$ cat src/rtl/present_pkg.sv
// Shared PRESENT-80 definitions: widths, S-box tables, key-schedule and S-box layer helpers.
package present_pkg;

    localparam int KEY_W      = 80;
    localparam int BLK_W      = 64;
    localparam int ROUNDS_STD = 31;
    localparam int CNT_W      = 5;

    // Tables packed so that entry x sits at bits [4x+3:4x].
    localparam logic [63:0] SBOX     = 64'h21748FE3DA09B65C;
    localparam logic [63:0] SBOX_INV = 64'hA970364BD21C8FE5;

    typedef enum logic [1:0] {
        ST_IDLE   = 2'd0,
        ST_KEYEXP = 2'd1,
        ST_WHITEN = 2'd2,
        ST_ROUND  = 2'd3
    } fsm_state_t;

    function automatic logic [3:0] sbox4(input logic [3:0] x);
        return SBOX[{x, 2'b00} +: 4];
    endfunction

    function automatic logic [3:0] sbox4_inv(input logic [3:0] x);
        return SBOX_INV[{x, 2'b00} +: 4];
    endfunction

    function automatic logic [BLK_W-1:0] sbox_layer_inv(input logic [BLK_W-1:0] x);
        logic [BLK_W-1:0] r;
        r = '0;
        for (int n = 0; n < 16; n++) begin
            r[4*n +: 4] = sbox4_inv(x[4*n +: 4]);
        end
        return r;
    endfunction

    function automatic logic [KEY_W-1:0] fwd_key_update(input logic [KEY_W-1:0] k,
                                                        input logic [CNT_W-1:0] i);
        logic [KEY_W-1:0] r;
        r          = {k[18:0], k[79:19]};
        r[79:76]   = sbox4(r[79:76]);
        r[19:15]   = r[19:15] ^ i;
        return r;
    endfunction

    // Undoes fwd_key_update step by step in reverse order.
    function automatic logic [KEY_W-1:0] inv_key_update(input logic [KEY_W-1:0] k,
                                                        input logic [CNT_W-1:0] i);
        logic [KEY_W-1:0] r;
        r          = k;
        r[19:15]   = r[19:15] ^ i;
        r[79:76]   = sbox4_inv(r[79:76]);
        r          = {r[60:0], r[79:61]};
        return r;
    endfunction

endpackage

$ cat src/rtl/present80_decrypt_if.sv
// Request/response bundle of the PRESENT-80 decryptor.
interface present80_decrypt_if;
    import present_pkg::*;

    logic              start;
    logic [KEY_W-1:0]  key;
    logic [BLK_W-1:0]  data_in;
    logic              busy;
    logic              done;
    logic [BLK_W-1:0]  data_out;

    modport master (
        output start, key, data_in,
        input  busy, done, data_out
    );

    modport slave (
        input  start, key, data_in,
        output busy, done, data_out
    );

endinterface

$ cat src/rtl/present_inv_player.sv
// Inverse PRESENT bit permutation: out[j] = in[16*j mod 63], bit 63 fixed.
module present_inv_player
    import present_pkg::*;
(
    input  logic [BLK_W-1:0] din,
    output logic [BLK_W-1:0] dout
);

    for (genvar j = 0; j < 63; j++) begin : g_bit
        assign dout[j] = din[(32'd16 * j) % 32'd63];
    end

    assign dout[63] = din[63];

endmodule

$ cat src/rtl/present80_decrypt.sv
// Iterative PRESENT-80 decryptor: forward key expansion to K32, whitening, then ROUNDS inverse rounds.
module present80_decrypt
    import present_pkg::*;
#(
    parameter int ROUNDS = ROUNDS_STD
) (
    input  logic                clk,
    input  logic                rst,
    present80_decrypt_if.slave  bus
);

    localparam logic [CNT_W-1:0] ROUNDS_C = CNT_W'(ROUNDS);

    fsm_state_t         state_r;
    fsm_state_t         state_nx_s;
    logic [CNT_W-1:0]   cnt_r;
    logic [BLK_W-1:0]   data_r;
    logic [KEY_W-1:0]   key_r;
    logic               busy_r;
    logic               done_r;
    logic [BLK_W-1:0]   dout_r;

    logic               load_s;
    logic               kexp_s;
    logic               whiten_s;
    logic               round_en_s;
    logic               last_s;
    logic [BLK_W-1:0]   invp_s;
    logic [BLK_W-1:0]   round_s;

    present_inv_player u_inv_player (
        .din  (data_r),
        .dout (invp_s)
    );

    assign round_s = sbox_layer_inv(invp_s) ^ key_r[79:16];

    // FSM state register
    always_ff @(posedge clk) begin
        if (rst) begin
            state_r <= ST_IDLE;
        end else begin
            state_r <= state_nx_s;
        end
    end

    // FSM next-state decode
    always_comb begin
        state_nx_s = state_r;
        case (state_r)
            ST_IDLE: begin
                if (bus.start) begin
                    state_nx_s = ST_KEYEXP;
                end else begin
                    state_nx_s = ST_IDLE;
                end
            end
            ST_KEYEXP: begin
                if (cnt_r == ROUNDS_C) begin
                    state_nx_s = ST_WHITEN;
                end else begin
                    state_nx_s = ST_KEYEXP;
                end
            end
            ST_WHITEN: begin
                state_nx_s = ST_ROUND;
            end
            ST_ROUND: begin
                if (cnt_r == 5'd1) begin
                    state_nx_s = ST_IDLE;
                end else begin
                    state_nx_s = ST_ROUND;
                end
            end
            default: begin
                state_nx_s = ST_IDLE;
            end
        endcase
    end

    // FSM output decode: datapath step enables
    always_comb begin
        load_s     = 1'b0;
        kexp_s     = 1'b0;
        whiten_s   = 1'b0;
        round_en_s = 1'b0;
        last_s     = 1'b0;
        case (state_r)
            ST_IDLE: begin
                load_s = bus.start;
            end
            ST_KEYEXP: begin
                kexp_s = 1'b1;
            end
            ST_WHITEN: begin
                whiten_s = 1'b1;
            end
            ST_ROUND: begin
                round_en_s = 1'b1;
                last_s     = (cnt_r == 5'd1);
            end
            default: begin
                load_s = 1'b0;
            end
        endcase
    end

    // Cipher state, key schedule register and round counter
    always_ff @(posedge clk) begin
        if (rst) begin
            data_r <= '0;
            key_r  <= '0;
            cnt_r  <= '0;
        end else if (load_s) begin
            data_r <= bus.data_in;
            key_r  <= bus.key;
            cnt_r  <= 5'd1;
        end else if (kexp_s) begin
            key_r  <= fwd_key_update(key_r, cnt_r);
            cnt_r  <= cnt_r + 5'd1;
        end else if (whiten_s) begin
            // key_r holds K32 here; step back to K31 for the first inverse round.
            data_r <= data_r ^ key_r[79:16];
            key_r  <= inv_key_update(key_r, ROUNDS_C);
            cnt_r  <= ROUNDS_C;
        end else if (round_en_s) begin
            data_r <= round_s;
            if (cnt_r > 5'd1) begin
                key_r <= inv_key_update(key_r, cnt_r - 5'd1);
            end
            cnt_r  <= cnt_r - 5'd1;
        end
    end

    // Registered handshake outputs and plaintext
    always_ff @(posedge clk) begin
        if (rst) begin
            busy_r <= 1'b0;
            done_r <= 1'b0;
            dout_r <= '0;
        end else begin
            done_r <= last_s;
            if (load_s) begin
                busy_r <= 1'b1;
            end else if (last_s) begin
                busy_r <= 1'b0;
            end
            if (last_s) begin
                dout_r <= round_s;
            end
        end
    end

    assign bus.busy     = busy_r;
    assign bus.done     = done_r;
    assign bus.data_out = dout_r;

endmodule

$ cat src/flat_wrapper.sv
// flat-port wrapper written by rule: the top's interface ports become plain ports
module present80_decrypt_flat import present_pkg::*;
#(
    parameter int ROUNDS = ROUNDS_STD
)
  (clk, rst, bus_start, bus_key, bus_data_in, bus_busy, bus_done, bus_data_out);
  present80_decrypt_if bus_i ();
  input  logic clk;
  input  logic rst;
  input wire logic [$bits(bus_i.start)-1:0] bus_start;
  input wire logic [$bits(bus_i.key)-1:0] bus_key;
  input wire logic [$bits(bus_i.data_in)-1:0] bus_data_in;
  output wire logic [$bits(bus_i.busy)-1:0] bus_busy;
  output wire logic [$bits(bus_i.done)-1:0] bus_done;
  output wire logic [$bits(bus_i.data_out)-1:0] bus_data_out;
  assign bus_i.start = bus_start;
  assign bus_i.key = bus_key;
  assign bus_i.data_in = bus_data_in;
  assign bus_busy = bus_i.busy;
  assign bus_done = bus_i.done;
  assign bus_data_out = bus_i.data_out;
  present80_decrypt #(.ROUNDS(ROUNDS)) u_core (.clk(clk), .rst(rst), .bus(bus_i));
endmodule
$ cat config.mk
export PLATFORM = ihp-sg13g2
export DESIGN_NAME = present80_decrypt_flat
export DESIGN_NICKNAME = d
export VERILOG_FILES = /design/src/rtl/present_pkg.sv /design/src/rtl/present80_decrypt_if.sv /design/src/rtl/present_inv_player.sv /design/src/rtl/present80_decrypt.sv /design/src/flat_wrapper.sv
export SDC_FILE = /design/constraint.sdc
export NUM_CORES = 1
export LEC_CHECK = 0
export BUFFER_PORTS_ARGS = -buffer_cell sg13g2_buf_4
export CORE_MARGIN = 24
export CORE_UTILIZATION = 55
export DETAILED_ROUTE_END_ITERATION = 16
export PLACE_DENSITY = 0.9
export SLEW_MARGIN = 10
export SYNTH_ARGS = -nofsm -noshare
export SYNTH_HDL_FRONTEND = slang
export SYNTH_SLANG_ARGS = --single-unit
$ cat constraint.sdc
create_clock -name clk -period 1.7 [get_ports clk]
set_clock_uncertainty 0.2 [all_clocks]
set_input_delay 0.17 -clock clk [delete_from_list [all_inputs] [get_ports clk]]
set_output_delay 0.17 -clock clk [all_outputs]
set_load 0.1 [all_outputs]
## Word level (Yosys, flattened, before mapping)

Index checks and enable logic that the tools add are counted.

| storage, ports and cells | value |
|---|---|
| output and inout bits | 66 |
| logic and storage cells | 73 |
| bits of input ports | 147 |
| flip-flop bits (word level) | 217 |

| operators by class | value |
|---|---|
| shift-type cells | 18 |
| muxes and demuxes | 24 |
| order comparisons | 1 |
| reduce and logical (&&, ||, !) cells | 9 |
| equality and inequality tests | 6 |
| add/subtract/negate cells | 2 |
| bitwise logic cells | 5 |

Operator list:

| operator | count |
|---|---|
| $shiftx A64 B7 Y4 const A | 18 |
| $mux W80 | 5 |
| $mux W64 | 4 |
| $xor A64 B64 Y64 | 2 |
| $mux W5 | 3 |
| $xor A5 B5 Y5 | 2 |
| $mux W1 | 9 |
| $pmux W2 S4 | 1 |
| $reduce_bool A4 Y1 | 2 |
| $reduce_bool A3 Y1 | 2 |
| $add A5 B1 Y5 const B | 1 |
| $eq A5 B1 Y1 const B | 1 |
| $eq A5 B5 Y1 const B | 1 |
| $gt A5 B1 Y1 const B | 1 |
| $not A5 Y5 | 1 |
| $sub A5 B1 Y5 const B | 1 |
| $eq A2 B2 Y1 const B | 2 |
| $mux W2 | 2 |
| $reduce_and A2 Y1 | 2 |
| $eq A2 B1 Y1 const B | 1 |
| $logic_not A2 Y1 | 1 |
| $ne A2 B1 Y1 const B | 1 |
| $reduce_bool A2 Y1 | 1 |
| $reduce_or A2 Y1 | 1 |

## Logic depth before layout (Yosys ltp)

| logic depth | value |
|---|---|
| word-level depth | 7 |
| depth in mapped cells | 12 |
| mapped depth without buffers | 7 |

## Modules after synthesis

Synthesis repeated with hierarchy kept, for this count alone.

| unflattened totals | value |
|---|---|
| cells, all modules | 2187 |
| area, all modules | 30112.0 um^2 |

Modules (own cells, without submodules):

| module | seq. area each (um^2) | instances | area each (um^2) | cells an instance |
|---|---|---|---|---|
| present80_decrypt | 11022.5 | 1 | 29647.6 | 2123 |
| present_inv_player | 0.0 | 1 | 464.5 | 64 |

## Worst setup path before layout

No wires, ideal clock.

| timing path | value |
|---|---|
| path type | register -> register |
| from | reg u_core.cnt_r[4] |
| to | reg (tool-made name) |
| arrival | 1307 ps |
| required time | 1376 ps |
| cell stages (with the launch flop) | 12 |
| clock period less this slack | 1631 ps |
| path buffers | 4 |
| path slack | 69 ps |
| library setup time | 124 ps |
| path through | dfrbpq_1 -> buf_16 -> or4_1 -> o21ai_1 -> buf_4 -> buf_16 -> nand2_1 -> a21oi_1 -> buf_4 -> nor2_1 -> and3_1 -> or4_1 |

RTL lines:

| item | line | text |
|---|---|---|
| from (decl) | present80_decrypt.sv:16 | `logic [CNT_W-1:0] cnt_r;` |
| from (signal assigned) | present80_decrypt.sv:120 | `cnt_r <= cnt_r + 5'd1;` |
| from (signal assigned) | present80_decrypt.sv:131 | `cnt_r <= cnt_r - 5'd1;` |

==> qor.yml <==
finish:
  finalNonFillerCells: 3124
  nFillCells: 2194
  final_common_cell: "buf_1"
  seq_area_mm2: 0.01416
  nNetsFinal: 3268
  drive_gt1_frac: 0.2023
  multi_input_area_mm2: 0.01802
  syn2layout_area_growth_pct: 34.61
  num_antenna_cells: 0
  final_cell_mix: "344 x buf_1, 289 x tiehi, 287 x dfrbpq_1"
floorplanning:
  fp.dieH_um: 299.3
  n_tap_cell: 0
  rows: 65
  die-area_mm2: 0.08960
  io_pins: 213
  die_w_um: 299.3
  core_area_mm2: 0.06168
  initial_core_util: 0.5633
power_and_ir_drop:
  p_total_uw: 20140
  leakage_uw: 1.410
  ir_worst_vdd_uv: 8251
  p_per_area_mw_per_mm2: 430.6
worst_setup_path:
  r2r_cells: 12
  r2r-start: "u_core.state_r[0]"
  crit_fanout: 8
  crit_required_ns: 1.69
  crit_arrival_ns: 1.98
  worstSetupPathType: "reg -> reg"
  cp-start-kind: "flop"
  reg2reg_slack_ns: -0.29
  cp-end-kind: "flop"
global_routing:
  busiest_layer: "Metal2"
  overflow: 0
  grt_use_metal4: 0.03760
  grt_max_degree: 9
  grt_pass1_wl_mm: 156.7
  antenna_found_initial: 0
  use_metal3: 0.2289
  grt_usage: 0.1558
  grt_pass1_vias: 18930
  gr-usage-metal2: 0.3736
worst_hold_path:
  whs_path_depth: 4
  hp-class: "in -> reg"
  min_from: "bus_key[24]"
  min_to: "u_core.key_r[24]"
drt:
  via_per_inst: 6.914
  drtIter0Drc: 2352
  vias: 21600
  routed_wl_mm: 124.8
  routedWlPerCell_um: 39.95
  drc_errors: 0
  dr.pass1.iters: 7
  drtAntennaViolNets: 0
sta:
  grt_setup_unrepaired: "true"
  fin_crit_ns: 1.993
  final_max_slew_viol_count: 0
  setup_viol: 93
  fmax_mhz: 501.7
  hold_viol_final: 0
  tightest_slew_ns: 0.3214
  timing.final.crit_share: 1.172
  tns_ns: -11.24
  fanout_violations: 0
  slew_headroom: 0.8718
  fin_ws_ns: -0.2932
synthesis:
  syn_inst: 2222
  yosysSeqAreaShare: 0.4075
  syn_area_per_cell_um2: 15.64
  ys_ff_latch: 289
  yosysWarnings: 1
  synth_ff_type: "dfrbpq_1"
  syn_area_mm2: 0.03474
  synth_cell_types: 37
placement:
  gp_congestion: 0.5777
  dp.cells: 2891
  io_buffers: 212
  dp_hpwl_mm: 79.28
status:
  violations: "setup timing"
  outcome: "complete, but fails checks"
clock_network:
  root_buffer: "buf_8"
  cts_buffers: 46
  cts_tree: "built"
  insertion_delay_ns: 0.32
  htreeDepth: 3
  cts_sinks: 289
  path_clk_slew_ns: 0.03
  cts_buffer_depth: 3
flow_run:
  drv_cap: 0
## worst max-delay path, stage by stage (launching register included)
cell      delay, ns
dfrbpq_2       0.20
buf_8          0.09
nor2b_2        0.10
buf_8          0.13
buf_16         0.10
buf_16         0.08
mux2_1         0.16
mux2_1         0.17
buf_2          0.13
nand2_1        0.10
o21ai_1        0.12
a22oi_1        0.17
a21oi_2        0.10
## repair_timing
| item | in CTS | in global routing |
|---|---|---|
| gates resized for setup | 125 | 175 |
| hold endpoints to repair | 69 | 0 |
| setup buffers | 52 | 67 |
| pin swaps | 41 | 67 |
| endpoints found under the setup margin | 166 | 183 |
| hold buffers | 67 | 0 |
## synth_stat cells (all sizes together), types with 27 or more instances
| master | count | area, um2 |
|---|---|---|
| dfrbpq | 289 | 14160 |
| mux2 | 265 | 4808 |
| buf | 264 | 2791 |
| nor2 | 261 | 1905 |
| nand2 | 255 | 1854 |
| a21oi | 236 | 2179 |
| xnor2 | 128 | 1858 |
| o21ai | 104 | 943.5 |
| nor2b | 76 | 700.4 |
| xor2 | 60 | 870.9 |
| inv | 58 | 317.5 |
| and2 | 37 | 335.7 |
| nand2b | 35 | 323.0 |
| a22oi | 33 | 358.0 |
| nor3 | 27 | 252.2 |
## metrics by stage
stage / util / hold WS, ns / area (um2) / setup slack, ns
2_1_floorplan: - / 0.08824 / 36830 / 0.06893
3_3_place_gp: 0.6666 / 0.09819 / 41110 / -0.05062
3_5_place_dp: 0.6666 / 0.09987 / 41110 / -0.1227
4_1_cts: 0.7353 / 0.0001288 / 45350 / -0.09534
5_1_grt: 0.7582 / -0.003404 / 46770 / -0.3556
6_report: 0.7582 / 0.01692 / 46770 / -0.2932
## report_power, final
group | internal, uW | switching, uW
sequential | 9700 | 333
combinational | 1830 | 2100
clock | 3880 | 2290
total | 15400 | 4720
## worst max path at each step
stage / start / endpoint / slack [ns] / cells after the start
CTS: u_core.state_r[0] / flop / -0.1 / 10
global placement: bus_start / flop / -0.05 / 10
global route: u_core.state_r[0] / flop / -0.36 / 13
floorplan: u_core.cnt_r[4] / flop / 0.07 / 11
finish: u_core.state_r[0] / flop / -0.29 / 12
detailed placement: bus_start / flop / -0.12 / 10
## routing by layer
metal   vias up  wire (um)
Metal1     9036          -
Metal2     9897      52000
Metal3     2489      48250
Metal4      176      23280
Metal5        -       1257
## cells by family after synthesis
kind of cell    count (synthesis)  share of synthesized area
simple gates                  749                     0.1721
compound gates                408                     0.1137
xor+xnor                      188                    0.07855
buf+inv                       322                    0.08946
mux                           265                     0.1384
flops                         289                     0.4075
other cells                     1                  0.0002089
## cell type report
type	count	area share
multi-input combinational	1610	0.3853
sequential	289	0.3028
timing repair buffer	827	0.2155
tie	289	0.04485
clock buffer	50	0.04431
inverter	58	0.007100
clock inverter	1	0.0001164
(Power assumes the default switching activity.)
